## config.mk

```make
export PLATFORM = ihp-sg13g2
export DESIGN_NAME = mem_req_ctrl_flat
export DESIGN_NICKNAME = d
export VERILOG_FILES = /design/src/rtl/mem_req_ctrl_pkg.sv /design/src/rtl/mem_req_ctrl_if.sv /design/src/rtl/mem_lane_align.sv /design/src/rtl/mem_req_ctrl.sv /design/src/flat_wrapper.sv
export SDC_FILE = /design/constraint.sdc
export NUM_CORES = 1
export LEC_CHECK = 0
export BUFFER_PORTS_ARGS = -buffer_cell sg13g2_buf_4
export CAP_MARGIN = 25
export CORE_MARGIN = 20
export CORE_UTILIZATION = 52
export CTS_CLUSTER_SIZE = 5
export DETAILED_ROUTE_END_ITERATION = 8
export GPL_TIMING_DRIVEN = 0
export HOLD_SLACK_MARGIN = 0.1
export PLACE_DENSITY = 0.82
export SYNTH_ARGS = -nofsm -noshare
export SYNTH_HDL_FRONTEND = slang
export SYNTH_SLANG_ARGS = --single-unit
```

## constraint.sdc

```tcl
create_clock -name clk -period 1.4 [get_ports clk]
set_clock_uncertainty 0.1 [all_clocks]
set_input_delay 0 -clock clk [delete_from_list [all_inputs] [get_ports clk]]
set_output_delay 0 -clock clk [all_outputs]
set_load 0.02 [all_outputs]
```

## src/rtl/mem_req_ctrl_pkg.sv

```systemverilog
// Shared types for the MEM-stage data-memory controller: memop encoding, FSM state,
// and the memop-to-byte-count helper used by lane alignment and the misalign check.
package mem_req_ctrl_pkg;

  localparam int unsigned TmoCntW = 9;

  typedef enum logic [2:0] {
    MEM_NO = 3'd0,
    MEM_B  = 3'd1,
    MEM_H  = 3'd2,
    MEM_W  = 3'd3,
    MEM_D  = 3'd4,
    MEM_UB = 3'd5,
    MEM_UH = 3'd6,
    MEM_UW = 3'd7
  } memop_e;

  typedef enum logic [1:0] {
    IDLE,
    REQ,
    WAIT,
    DONE
  } mem_state_t;

  function automatic logic [3:0] memop_bytes(logic [2:0] op);
    logic [3:0] nb;
    case (op)
      MEM_D:          nb = 4'd8;
      MEM_W, MEM_UW:  nb = 4'd4;
      MEM_H, MEM_UH:  nb = 4'd2;
      MEM_B, MEM_UB:  nb = 4'd1;
      default:        nb = 4'd0;
    endcase
    return nb;
  endfunction

  // Byte counts are powers of two, so the remainder is just the low offset bits.
  function automatic logic is_misaligned(logic [2:0] shift, logic [2:0] op);
    logic [3:0] nb;
    nb = memop_bytes(op);
    return (({1'b0, shift} & (nb - 4'd1)) != 4'd0);
  endfunction

endpackage

```

## src/rtl/mem_req_ctrl_if.sv

```systemverilog
// Data-memory bus: request (valid/ready with address, write data and byte mask)
// plus the read-response channel.
interface mem_req_ctrl_if;
  logic        mem_req_valid;
  logic        mem_req_ready;
  logic [63:0] mem_addr;
  logic        mem_wen;
  logic [63:0] mem_wdata;
  logic [7:0]  mem_wmask;
  logic        mem_resp_valid;
  logic [63:0] mem_resp_data;

  modport master (
    output mem_req_valid, mem_addr, mem_wen, mem_wdata, mem_wmask,
    input  mem_req_ready, mem_resp_valid, mem_resp_data
  );

  modport slave (
    input  mem_req_valid, mem_addr, mem_wen, mem_wdata, mem_wmask,
    output mem_req_ready, mem_resp_valid, mem_resp_data
  );
endinterface

```

## src/rtl/mem_lane_align.sv

```systemverilog
// Places LSB-justified store data and its byte mask onto the lanes of the aligned
// 64-bit memory word.
module mem_lane_align
  import mem_req_ctrl_pkg::*;
(
  input  logic [2:0]  memop_i,
  input  logic [2:0]  shift_i,
  input  logic [63:0] wdata_i,
  output logic [63:0] wdata_o,
  output logic [7:0]  wmask_o
);

  always_comb begin
    wdata_o = wdata_i << {shift_i, 3'b000};
    // Lanes past byte 7 fall off when an access straddles the word.
    wmask_o = 8'(((16'd1 << memop_bytes(memop_i)) - 16'd1) << shift_i);
  end

endmodule

```

## src/rtl/mem_req_ctrl.sv

```systemverilog
// MEM-stage data-memory controller: latches one load/store, runs the request and
// response handshakes, stalls the pipeline meanwhile and retires with a one-cycle pulse.
// Optional feature: define MISALIGN_TRAP_EN to trap misaligned accesses without a request.
module mem_req_ctrl
  import mem_req_ctrl_pkg::*;
#(
  parameter int unsigned TIMEOUT_CYC = 256
) (
  input  logic                  clk,
  input  logic                  rst,
  input  logic                  re_mem,
  input  logic                  we_mem,
  input  logic [63:0]           addr,
  input  logic [2:0]            memop,
  input  logic [63:0]           wdata,
  output logic                  stall,
  output logic                  rdata_valid,
  output logic [63:0]           rdata_raw,
  output logic [2:0]            shift,
  output logic [2:0]            memop_o,
  output logic                  err,
  mem_req_ctrl_if.master        mem
);

  localparam logic [TmoCntW-1:0] TmoLast = TmoCntW'(TIMEOUT_CYC - 1);

  mem_state_t         state_q, state_d;
  logic [63:0]        addr_q, addr_d;
  logic [63:0]        wdata_q, wdata_d;
  logic [63:0]        rdata_q, rdata_d;
  logic [2:0]         memop_q, memop_d;
  logic               store_q, store_d;
  logic               err_q, err_d;
  logic [TmoCntW-1:0] cnt_q, cnt_d;

  logic        accept, misalign, store_hs, load_hs, resp_hit, tmo_hit;
  logic [63:0] lane_wdata;
  logic [7:0]  lane_wmask;

  assign accept = (re_mem | we_mem) && (memop != MEM_NO);

`ifdef MISALIGN_TRAP_EN
  assign misalign = is_misaligned(addr[2:0], memop);
`else
  assign misalign = 1'b0;
`endif

  assign store_hs = (state_q == REQ) && mem.mem_req_ready && store_q;
  assign load_hs  = (state_q == REQ) && mem.mem_req_ready && !store_q;
  assign resp_hit = (state_q == WAIT) && mem.mem_resp_valid;
  // A completion landing on the last budget cycle wins over the abort.
  assign tmo_hit  = ((state_q == REQ) || (state_q == WAIT)) && (cnt_q == TmoLast) &&
                    !store_hs && !resp_hit;

  mem_lane_align u_lane_align (
    .memop_i (memop_q),
    .shift_i (addr_q[2:0]),
    .wdata_i (wdata_q),
    .wdata_o (lane_wdata),
    .wmask_o (lane_wmask)
  );

  always_ff @(posedge clk or negedge rst) begin
    if (!rst) begin
      state_q <= IDLE;
      addr_q  <= '0;
      wdata_q <= '0;
      rdata_q <= '0;
      memop_q <= '0;
      store_q <= 1'b0;
      err_q   <= 1'b0;
      cnt_q   <= '0;
    end else begin
      state_q <= state_d;
      addr_q  <= addr_d;
      wdata_q <= wdata_d;
      rdata_q <= rdata_d;
      memop_q <= memop_d;
      store_q <= store_d;
      err_q   <= err_d;
      cnt_q   <= cnt_d;
    end
  end

  always_comb begin
    state_d = state_q;
    unique case (state_q)
      IDLE:    if (accept) state_d = misalign ? DONE : REQ;
      REQ: begin
        if (store_hs || tmo_hit) state_d = DONE;
        else if (load_hs)        state_d = WAIT;
      end
      WAIT:    if (resp_hit || tmo_hit) state_d = DONE;
      DONE:    state_d = IDLE;
      default: state_d = IDLE;
    endcase
  end

  always_comb begin
    addr_d  = addr_q;
    wdata_d = wdata_q;
    rdata_d = rdata_q;
    memop_d = memop_q;
    store_d = store_q;
    err_d   = err_q;
    cnt_d   = cnt_q;
    if ((state_q == IDLE) && accept) begin
      addr_d  = addr;
      wdata_d = wdata;
      memop_d = memop;
      store_d = we_mem;
      rdata_d = '0;
      err_d   = misalign;
      cnt_d   = '0;
    end else if ((state_q == REQ) || (state_q == WAIT)) begin
      cnt_d = cnt_q + 1'b1;
      if (resp_hit) rdata_d = mem.mem_resp_data;
      if (tmo_hit)  err_d   = 1'b1;
    end
  end

  always_comb begin
    stall             = 1'b0;
    rdata_valid       = 1'b0;
    rdata_raw         = '0;
    shift             = '0;
    memop_o           = '0;
    err               = 1'b0;
    mem.mem_req_valid = 1'b0;
    mem.mem_addr      = '0;
    mem.mem_wen       = 1'b0;
    mem.mem_wdata     = '0;
    mem.mem_wmask     = '0;
    unique case (state_q)
      // Gated by reset so every output is quiet while reset is held.
      IDLE: stall = rst & (re_mem | we_mem);
      REQ: begin
        stall             = 1'b1;
        mem.mem_req_valid = 1'b1;
        mem.mem_addr      = {addr_q[63:3], 3'b000};
        mem.mem_wen       = store_q;
        mem.mem_wdata     = lane_wdata;
        mem.mem_wmask     = lane_wmask;
      end
      WAIT: stall = 1'b1;
      DONE: begin
        rdata_valid = 1'b1;
        rdata_raw   = rdata_q;
        shift       = addr_q[2:0];
        memop_o     = memop_q;
        err         = err_q;
      end
      default: ;
    endcase
  end

endmodule

```

## src/flat_wrapper.sv

```systemverilog
// flat-port wrapper written by rule: the top's interface ports become plain ports
module mem_req_ctrl_flat import mem_req_ctrl_pkg::*;
#(
  parameter int unsigned TIMEOUT_CYC = 256
)
  (clk, rst, re_mem, we_mem, addr, memop, wdata, stall, rdata_valid, rdata_raw, shift, memop_o, err, mem_mem_req_valid, mem_mem_addr, mem_mem_wen, mem_mem_wdata, mem_mem_wmask, mem_mem_req_ready, mem_mem_resp_valid, mem_mem_resp_data);
  mem_req_ctrl_if mem_i ();
  input  logic clk;
  input  logic rst;
  input  logic re_mem;
  input  logic we_mem;
  input  logic [63:0] addr;
  input  logic [2:0] memop;
  input  logic [63:0] wdata;
  output logic stall;
  output logic rdata_valid;
  output logic [63:0] rdata_raw;
  output logic [2:0] shift;
  output logic [2:0] memop_o;
  output logic err;
  output wire logic [$bits(mem_i.mem_req_valid)-1:0] mem_mem_req_valid;
  output wire logic [$bits(mem_i.mem_addr)-1:0] mem_mem_addr;
  output wire logic [$bits(mem_i.mem_wen)-1:0] mem_mem_wen;
  output wire logic [$bits(mem_i.mem_wdata)-1:0] mem_mem_wdata;
  output wire logic [$bits(mem_i.mem_wmask)-1:0] mem_mem_wmask;
  input wire logic [$bits(mem_i.mem_req_ready)-1:0] mem_mem_req_ready;
  input wire logic [$bits(mem_i.mem_resp_valid)-1:0] mem_mem_resp_valid;
  input wire logic [$bits(mem_i.mem_resp_data)-1:0] mem_mem_resp_data;
  assign mem_mem_req_valid = mem_i.mem_req_valid;
  assign mem_mem_addr = mem_i.mem_addr;
  assign mem_mem_wen = mem_i.mem_wen;
  assign mem_mem_wdata = mem_i.mem_wdata;
  assign mem_mem_wmask = mem_i.mem_wmask;
  assign mem_i.mem_req_ready = mem_mem_req_ready;
  assign mem_i.mem_resp_valid = mem_mem_resp_valid;
  assign mem_i.mem_resp_data = mem_mem_resp_data;
  mem_req_ctrl #(.TIMEOUT_CYC(TIMEOUT_CYC)) u_core (.clk(clk), .rst(rst), .re_mem(re_mem), .we_mem(we_mem), .addr(addr), .memop(memop), .wdata(wdata), .stall(stall), .rdata_valid(rdata_valid), .rdata_raw(rdata_raw), .shift(shift), .memop_o(memop_o), .err(err), .mem(mem_i));
endmodule
```

==> impl_metrics.ini, run 1 <==
[status]
status = did not finish
failing_step = global routing (5_1_grt)
firstError = [ERROR DPL-0038] Utilization greater than 100%, impossible to legalize

[global_route]
grt_max_degree = 9

[yosys]
synth_commonest_cells = dfrbpq_1, mux2_1, and2_1
synth_cell_types = 35
mappedNetlistArea_um2 = 20430
synth_top_area_share_pct = 49.88
ys_top_cells_by_area = dfrbpq_1, mux2_1, and2_1
synth_seq_cells = 208
yosysWarnings = 1
syn_inst = 1125
ys.flop_type = dfrbpq_1
synth_top_area_cell = dfrbpq_1
ys_seq_area_share_pct = 49.88
synth_most_common_cell = dfrbpq_1
avgSynthCellArea_um2 = 18.16

[die]
start_util_pct = 53.58
rows = 51
dieHeight_um = 238.2
die_x_um = 238.2
ioPinCount = 412

[place]
gp_congestion = 0.6251
place.detailed.hpwl_mm = 50.81
portBuffers = 408
dpl_cell_area_um2 = 27260

[clock_network]
cts_buffers = 51
htreeDepth = 3
ctsRootBufferMaster = buf_8
cts_sinks = 208
cts_buffer_depth = 3

[sta]
crit_endpoint = mem_mem_wdata[47]
worst_endpoint_kind = output port
==> kinds of logic after synthesis <==
group	after synthesis	synth area share, %
buffers and inverters	117	4.930
muxes	214	19.79
xor gates and xnor gates	1	0.07106
AOI/OAI and AO/OA	143	7.021
other	1	0.03553
and+or+nand+nor	441	18.27
DFF	208	49.88
==> stage by stage <==
step                hold WS [ns]  worst slack (ns)  instances  setup TNS [ns]  util [%]
CTS                       0.1142           -0.1647       1957          -16.78     95.67
global placement         0.06809           -0.3725       1535          -54.46     69.16
detailed placement       0.07093           -0.5335       1658         -102.08     71.50
floorplan              -0.004433            0.2906       1127               0         -
==> timing repair <==
action,in CTS
pin swaps,39
resized for setup,432
setup buffers,51
hold buffers,199
endpoints found under the hold margin,200
setup endpoints to repair,406
==> run 2: changes to the inputs <==
- CORE_UTILIZATION: 52 -> 37
- CTS_CLUSTER_SIZE: 5 -> unset
- HOLD_SLACK_MARGIN: 0.1 -> unset
- PLACE_DENSITY: 0.82 -> unset
- PLACE_DENSITY_LB_ADDON: unset -> 0.15
==> impl_metrics.ini, run 2 <==
[status]
status = complete, but fails checks
violations = negative setup slack

[routing]
vias_per_cell = 5.979
drcViolationCount = 0
wirelength_mm = 72.61
drt_pre_antenna_iters = 5
wire_per_inst_um = 37.21
wl_metal2_mm = 37.68
drt_iter0_markers = 846
postRouteAntennaNets = 0
wl_metal3_mm = 30.68
num_vias = 11670
dr_wl_metal4_mm = 4.100

[place]
place_ws_ns = -0.6101
place.detailed.hpwl_mm = 54.12
portBuffers = 408
gp_congestion = 0.6011

[global_route]
antenna_found_initial = 0
overflow = 0
grt_pass1_vias = 12130
use_metal4_pct = 0.7961
metal3_usage_pct = 18.57
metal2_usage_pct = 29.88
track_usage_pct = 11.99
busiest_layer = Metal2
grt_pass1_wl_mm = 102.1
grt_max_degree = 9

[setup_path]
cpMostUsedCell = buf_16
cpPeakStageDelay_ns = 0.20
cp-end-kind = output pin
critical_path.top_delay_family = buffers and inverters
worstPathRequired_ns = 1.30
critPathMaxFanout = 5
cp_slowest_cell = a221oi_1
startpoint_type = flop
critical_path_class = reg2out
path_buf_inv = 6
cp_data_arrival_time_ns = 1.49
path_cells = buf_8 -> buf_16 -> buf_16 -> buf_16 -> buf_16 -> and2_1 -> a21o_1 -> a221oi_1 -> buf_4

[cells_and_area]
mostFrequentLayoutCells = buf_4, dfrbpq_1, buf_8, mux2_1, dlygate4sd3_1
area_growth_pct = 77.62
mostFrequentLayoutCell = buf_4
drive_gt1_share_pct = 35.93
n_antenna_cell = 0
finalNetCount = 2152
layout_top_registers = u_core.addr_q (64), u_core.rdata_q (64), u_core.wdata_q (64)

[die]
dieHeight_um = 275.0
core_um2 = 54120
die_x_um = 275.0
start_util_pct = 37.75
ioPinCount = 412
taps = 0
rows = 61
dieArea_um2 = 75610

[clock_network]
clock_latency_ns = 0.31
cts_tree = built
ctsRootBufferMaster = buf_8
cts_buffer_depth = 3
path_clk_slew_ns = 0.03
cts_sinks = 208
htreeDepth = 2
cts_buffers = 31

[power_and_ir_drop]
pwr-share-clk_pct = 12.9
pwr-share-seq_pct = 34.1
p_leak_nw = 1607
switching_share_pct = 29.95
ir_drop_mv = 15.74
powerDensity_nw_per_um2 = 1063
combPwrFrac_pct = 53.0
switching_power_mw = 11.55
intPower_mw = 27.02

[yosys]
avgSynthCellArea_um2 = 18.16
ys.flop_type = dfrbpq_1
synth_most_common_cell = dfrbpq_1
syn_inst = 1125
ys_seq_area_share_pct = 49.88
mappedNetlistArea_um2 = 20430
yosysWarnings = 1
ys_top_cells_by_area = dfrbpq_1, mux2_1, and2_1
synth_top_area_cell = dfrbpq_1
synth_top_area_share_pct = 49.88
synth_commonest_cells = dfrbpq_1, mux2_1, and2_1
synth_cell_types = 35
synth_seq_cells = 208

[sta]
rsz0062_at_grt = yes
drv_fanout = 0
finalWorstPathRequiredPeriod_ns = 1.590
fin_ws_ns = -0.1897
worst_pin_slew_ns = 0.2934
setup_viol = 112
fmax_ghz = 0.6291
finalHoldViolations = 0
fin_crit_sh_pct = 113.5
relSlewSlack_pct = 88.30
whs_ns = 0.1416
slew_violations = 0

[hold_path]
hp-class = in2reg

[job]
maxCapViolations = 0
run 2: final cells by class:
type,count,area [um2]
Tie cell,3,21.77
Fill cell,2329,17840
Clock buffer,33,1388
Inverter,20,134.3
Multi-Input combinational cell,799,9439
Timing Repair Buffer,799,13590
Sequential cell,208,10200
Buffer,89,1515
run 2: what timing repair did:
action / in CTS / in global routing
hold endpoints to repair: 200 / 0
setup endpoints to repair: 406 / 362
hold buffers: 199 / 0
gates resized for setup: 394 / 165
cloned: 0 / 0
pin swaps: 41 / 38
setup buffers: 46 / 30
run 2: logic make-up (layout without fill, tap and decap cells):
kind of cell | Yosys count | in the layout | share of synthesized area (%)
DFF | 208 | 208 | 49.88
other | 1 | 3 | 0.03553
buffers and inverters | 117 | 941 | 4.930
muxes | 214 | 214 | 19.79
and+or+nand+nor | 441 | 441 | 18.27
AOI/OAI and AO/OA | 143 | 143 | 7.021
xor gates and xnor gates | 1 | 1 | 0.07106
run 2: power by group through the flow:
stage               sequential [mW]  clock [mW]  combinational, mW
CTS                            13.1        5.01               18.5
global route                   13.4        5.19               21.5
detailed placement             13.1           0               14.3
floorplan                      12.6           0               8.55
finish                         13.2        4.97               20.4
global placement               13.1           0               13.5
run 2: layer usage:
metal   part of all wire (%)  up-vias
Metal5                  0.19        -
Metal4                   5.6       16
Metal3                    42      428
Metal2                    52     5559
Metal1                     -     5663
run 2: path summary, 6_finish.rpt:
kind	slack [ns]	to	depth (start not counted)	from
worst max-delay path	-0.19	mem_mem_wmask[6]	9	u_core.addr_q[1]$_DFFE_PN0P_
worst min-delay path	0.14	u_core.rdata_q[52]$_DFFE_PN0P_	4	mem_mem_resp_data[52]
worst max register to register	-0.02	u_core.rdata_q[8]$_DFFE_PN0P_	10	u_core.state_q[1]$_DFFE_PN0P_
worst min register to register	0.19	u_core.rdata_q[18]$_DFFE_PN0P_	2	u_core.rdata_q[18]$_DFFE_PN0P_
max in group asynchronous	0.17	u_core.rdata_q[15]$_DFFE_PN0P_	6	rst
min in group asynchronous	0.19	u_core.state_q[1]$_DFFE_PN0P_	3	rst
run 2: tightest hold or removal path, delay by kind of cell:
family,cells,cell delay (ns)
AO/OA/AOI/OAI,1,0.05
AND/OR/NAND/NOR,1,0.03
buffers and inverters,2,0.44
run 2: through the flow:
| stage | TNS (ns) | total power, mW | utilization, % | instances | cell area (um2) |
|---|---|---|---|---|---|
| 2_1_floorplan | 0 | 21.18 | - | 1127 | 20440 |
| 3_3_place_gp | -70.25 | 26.65 | 48.71 | 1535 | 26370 |
| 3_5_place_dp | -125.33 | 27.45 | 50.35 | 1657 | 27250 |
| 4_1_cts | -17.36 | 36.63 | 64.41 | 1930 | 34860 |
| 5_1_grt | -24.80 | 40.06 | 67.04 | 1951 | 36280 |
| 6_report | -8.572 | 38.57 | 67.04 | 1951 | 36280 |
Power figures use the tool's default switching activity.
==> run 3: changes to the inputs <==
==> constraint.sdc (replaced) <==
create_clock -name clk -period 1.4 [get_ports clk]
set_clock_uncertainty 0.1 [all_clocks]
set_input_delay 0.21 -clock clk [delete_from_list [all_inputs] [get_ports clk]]
set_output_delay 0.21 -clock clk [all_outputs]
set_load 0.02 [all_outputs]
==> impl_metrics.ini, run 3 (synthesis gave the netlist of run 2 again) <==
[cells_and_area]
finalInstanceArea_um2 = 36800
finalNetCount = 2150
postLayoutCoreUtil_pct = 67.99
nFillCells = 2295
area_growth_pct = 80.13
final_cells = 1949
mostFrequentLayoutCell = buf_4
mostFrequentLayoutCells = buf_4, buf_8, dfrbpq_1, mux2_1, dlygate4sd3_1
layout_top_registers = u_core.addr_q (64), u_core.rdata_q (64), u_core.wdata_q (64)
drive_gt1_share_pct = 36.89
n_antenna_cell = 0

[clock_network]
cts_buffer_depth = 3
cts_sinks = 208
ctsRootBufferMaster = buf_8
cts_buffers = 31
htreeDepth = 2
clock_latency_ns = 0.31
cts_tree = built
path_clk_slew_ns = 0.03

[sta]
finalSetupTns_ns = -48.04
slew_violations = 0
finalWorstPathRequiredPeriod_ns = 1.851
fmax_ghz = 0.5404
worst_pin_slew_ns = 0.3360
setup_viol = 206
drv_fanout = 0
relSlewSlack_pct = 86.60
fin_ws_ns = -0.4505
whs_ns = 0.1483
finalHoldViolations = 0
rsz0062_at_grt = yes
fin_crit_sh_pct = 132.2

[setup_path]
critPathMaxFanout = 6
cp_data_arrival_time_ns = 1.54
worstPathRequired_ns = 1.09
cp-end-kind = output pin
critical_path_class = reg2out
startpoint_type = flop
r2r_slack_ns = 0.05

[global_route]
overflow = 0
grt_pass1_wl_mm = 103.6
grt_pass1_vias = 12240
antenna_found_initial = 0
grt_max_degree = 9
track_usage_pct = 12.15

[die]
ioPinCount = 412
dieHeight_um = 275.0
die_x_um = 275.0
dieArea_um2 = 75610
taps = 0
core_um2 = 54120
rows = 61
start_util_pct = 37.75

[routing]
drt_iter0_markers = 937
vias_per_cell = 5.988
dr_wl_metal4_mm = 3.660
wire_per_inst_um = 37.64
wl_metal3_mm = 30.91
drt_pre_antenna_iters = 4
wirelength_mm = 73.36
postRouteAntennaNets = 0
num_vias = 11670
wl_metal2_mm = 38.74
drcViolationCount = 0

[power_and_ir_drop]
pwr-share-seq_pct = 33.8
p_leak_nw = 1590
switching_share_pct = 29.83
intPower_mw = 27.37
ir_drop_mv = 18.46
powerDensity_nw_per_um2 = 1060
finalPower_mw = 39.00
combPwrFrac_pct = 53.4
switching_power_mw = 11.63
pwr-share-clk_pct = 12.8

[job]
maxCapViolations = 0

[hold_path]
hp-class = in2reg

[status]
violations = negative setup slack
status = complete, but fails checks

[place]
gp_congestion = 0.6011
dp_cells = 1657
portBuffers = 408
place_ws_ns = -0.8201
dpl_cell_area_um2 = 27250
place.detailed.hpwl_mm = 54.12
[run 3: layout make-up]
cell class | count | area [um2] | share of cell area [%]
sequential | 208 | 10200 | 27.72
buffer | 87 | 1542 | 4.191
tie | 3 | 21.77 | 0.05917
timing repair buffer | 799 | 14070 | 38.23
multi-input combinational | 799 | 9446 | 25.67
clock buffer | 33 | 1388 | 3.772
inverter | 20 | 134.3 | 0.3649
[run 3: critical path, stage by stage (launching register included)]
cell and delay [ns]:
dfrbpq_2 0.18, buf_8 0.10, buf_16 0.08, buf_16 0.07, buf_16 0.07, buf_16 0.07
and2_1 0.09, a21o_1 0.13, a221oi_1 0.23, buf_4 0.21
[run 3: path summary, 6_finish.rpt]
path,startpoint,depth (start not counted),to
max,u_core.addr_q[1]$_DFFE_PN0P_,9,mem_mem_wmask[6]
min,mem_mem_resp_valid,4,u_core.state_q[0]$_DFFE_PN0P_
max reg2reg,u_core.state_q[0]$_DFFE_PN0P_,10,u_core.rdata_q[8]$_DFFE_PN0P_
min reg2reg,u_core.rdata_q[16]$_DFFE_PN0P_,2,u_core.rdata_q[16]$_DFFE_PN0P_
max in group asynchronous,rst,6,u_core.rdata_q[15]$_DFFE_PN0P_
min in group asynchronous,rst,3,u_core.err_q$_DFFE_PN0P_
[run 3: repair_timing]
| item | 4_1_cts | 5_1_grt |
|---|---|---|
| endpoints found under the hold margin | 197 | 0 |
| setup buffers | 53 | 29 |
| pin swaps | 56 | 37 |
| hold buffers | 197 | 0 |
| setup endpoints to repair | 422 | 378 |
| resized for setup | 461 | 179 |
[run 3: power by group through the flow]
stage	logic (mW)	clock network, mW	registers [mW]
2_1_floorplan	8.55	0	12.6
6_report	20.8	4.98	13.2
5_1_grt	21.9	5.20	13.4
3_3_place_gp	13.5	0	13.1
4_1_cts	19.0	5.01	13.1
3_5_place_dp	14.3	0	13.1
[run 3: metal layers]
layer   track usage (%)  share of wire (%)  vias to the layer above
Metal2            30.60                 53                     5620
Metal1                -                  -                     5663
Metal4           0.8412                5.0                        5
Metal3            18.54                 42                      383
Metal5                0              0.056                        -
==> run 4: changes to the inputs <==
- CTS_BUF_LIST: unset -> sg13g2_buf_4
==> impl_metrics.ini, run 4 (synthesis gave the netlist of run 2 again) <==
[die]
taps = 0
dieArea_um2 = 75610
die_x_um = 275.0
dieHeight_um = 275.0
rows = 61
ioPinCount = 412
core_um2 = 54120
start_util_pct = 37.75

[sta]
setup_viol = 329
finalHoldViolations = 0
drv_fanout = 0
whs_ns = 0.03697
slew_violations = 0
fin_ws_ns = -0.5555
fmax_ghz = 0.5114
rsz0062_at_grt = yes
fin_crit_sh_pct = 139.7
relSlewSlack_pct = 85.92
worst_pin_slew_ns = 0.3530
finalWorstPathRequiredPeriod_ns = 1.956

[cells_and_area]
layout_top_registers = u_core.addr_q (64), u_core.rdata_q (64), u_core.wdata_q (64)
mostFrequentLayoutCells = buf_4, buf_8, dfrbpq_1, mux2_1, dlygate4sd3_1
postLayoutCoreUtil_pct = 66.29
finalNetCount = 2174
mostFrequentLayoutCell = buf_4
area_growth_pct = 75.64
n_antenna_cell = 0
finalInstanceArea_um2 = 35880
drive_gt1_share_pct = 36.34

[power_and_ir_drop]
switching_power_mw = 11.36
powerDensity_nw_per_um2 = 1015
pwr-share-seq_pct = 36.1
pwr-share-clk_pct = 8.2
intPower_mw = 25.05
ir_drop_mv = 20.26
p_leak_nw = 1603
combPwrFrac_pct = 55.7
switching_share_pct = 31.21

[routing]
num_vias = 11830
wirelength_mm = 72.98
drt_pre_antenna_iters = 5
wire_per_inst_um = 36.53
vias_per_cell = 5.923
drt_iter0_markers = 844
drcViolationCount = 0
postRouteAntennaNets = 0

[global_route]
grt_max_degree = 9
grt_pass1_vias = 12350
grt_pass1_wl_mm = 104.4
antenna_found_initial = 0
overflow = 0
track_usage_pct = 12.30

[setup_path]
worstPathRequired_ns = 1.09
cp-end-kind = output pin
cp_data_arrival_time_ns = 1.65
startpoint_type = flop
critPathMaxFanout = 6
critical_path_class = reg2out

[clock_network]
cts_buffer_depth = 3
clock_latency_ns = 0.39
path_clk_slew_ns = 0.05
htreeDepth = 3
cts_sinks = 208
cts_buffers = 49
ctsRootBufferMaster = buf_4
cts_tree = built

[job]
maxCapViolations = 0

[place]
place.detailed.hpwl_mm = 54.12
dpl_cell_area_um2 = 27250
portBuffers = 408
gp_congestion = 0.6011

[status]
violations = negative setup slack
status = complete, but fails checks

[hold_path]
hp-class = in2reg
run 4: changes by cell type in the layout (fill, tap and decap cells not counted), sizes merged:
cell,before,now
buf,722,744
inv,20,47
run 4: final cells by class:
type | instances | area [um2]
multi-input combinational | 799 | 9439
fill | 2414 | 18240
clock inverter | 27 | 166.9
sequential | 208 | 10200
timing repair buffer | 802 | 13690
buffer | 90 | 1519
inverter | 20 | 136.1
clock buffer | 49 | 711.2
tie | 3 | 21.77
run 4: stage by stage:
step                TNS (ns)  power (mW)  cells  setup slack [ns]
detailed placement   -179.40       27.45   1657           -0.8201
floorplan                  0       21.18   1127           0.08060
finish                -80.17       36.42   1998           -0.5555
global route         -116.69       37.91   1998           -0.6217
global placement     -132.18       26.65   1535           -0.7190
CTS                   -77.92       35.31   1983           -0.5007
run 4: final timing paths:
kind | startpoint | endpoint | slack [ns] | depth (start not counted)
setup / recovery | u_core.addr_q[1]$_DFFE_PN0P_ | mem_mem_wmask[6] | -0.56 | 9
hold / removal | mem_mem_resp_valid | u_core.state_q[0]$_DFFE_PN0P_ | 0.04 | 4
setup reg to reg | u_core.state_q[1]$_DFFE_PN0P_ | u_core.rdata_q[9]$_DFFE_PN0P_ | -0.10 | 9
hold reg to reg | u_core.rdata_q[16]$_DFFE_PN0P_ | u_core.rdata_q[16]$_DFFE_PN0P_ | 0.20 | 2
max in group asynchronous | rst | u_core.rdata_q[19]$_DFFE_PN0P_ | 0.05 | 6
min in group asynchronous | rst | u_core.state_q[1]$_DFFE_PN0P_ | 0.20 | 3
run 4: critical path: stages (launching register included):
cell	delay, ns
dfrbpq_2	0.19
buf_8	0.09
buf_16	0.08
buf_16	0.07
buf_16	0.07
buf_16	0.07
and2_1	0.09
a21o_1	0.12
a221oi_1	0.24
buf_4	0.21
run 4: what timing repair did:
| action | CTS | global route |
|---|---|---|
| setup buffers | 60 | 21 |
| pin swaps | 54 | 32 |
| resized for setup | 495 | 88 |
| hold endpoints to repair | 197 | 0 |
| endpoints found under the setup margin | 406 | 347 |
| hold buffers | 197 | 0 |
run 4: per-layer routing:
metal / routed length (um) / GRT usage [%]
Metal2: 38080 / 30.95
Metal3: 31350 / 18.90
Metal5: 13 / 0
Metal4: 3531 / 0.7001
run 4: power by group through the flow:
stage	sequential, mW	clock (mW)	combinational [mW]
6_report	13.1	3.00	20.3
5_1_grt	13.3	3.28	21.3
4_1_cts	13.1	3.02	19.2
3_5_place_dp	13.1	0	14.3
3_3_place_gp	13.1	0	13.5
2_1_floorplan	12.6	0	8.55
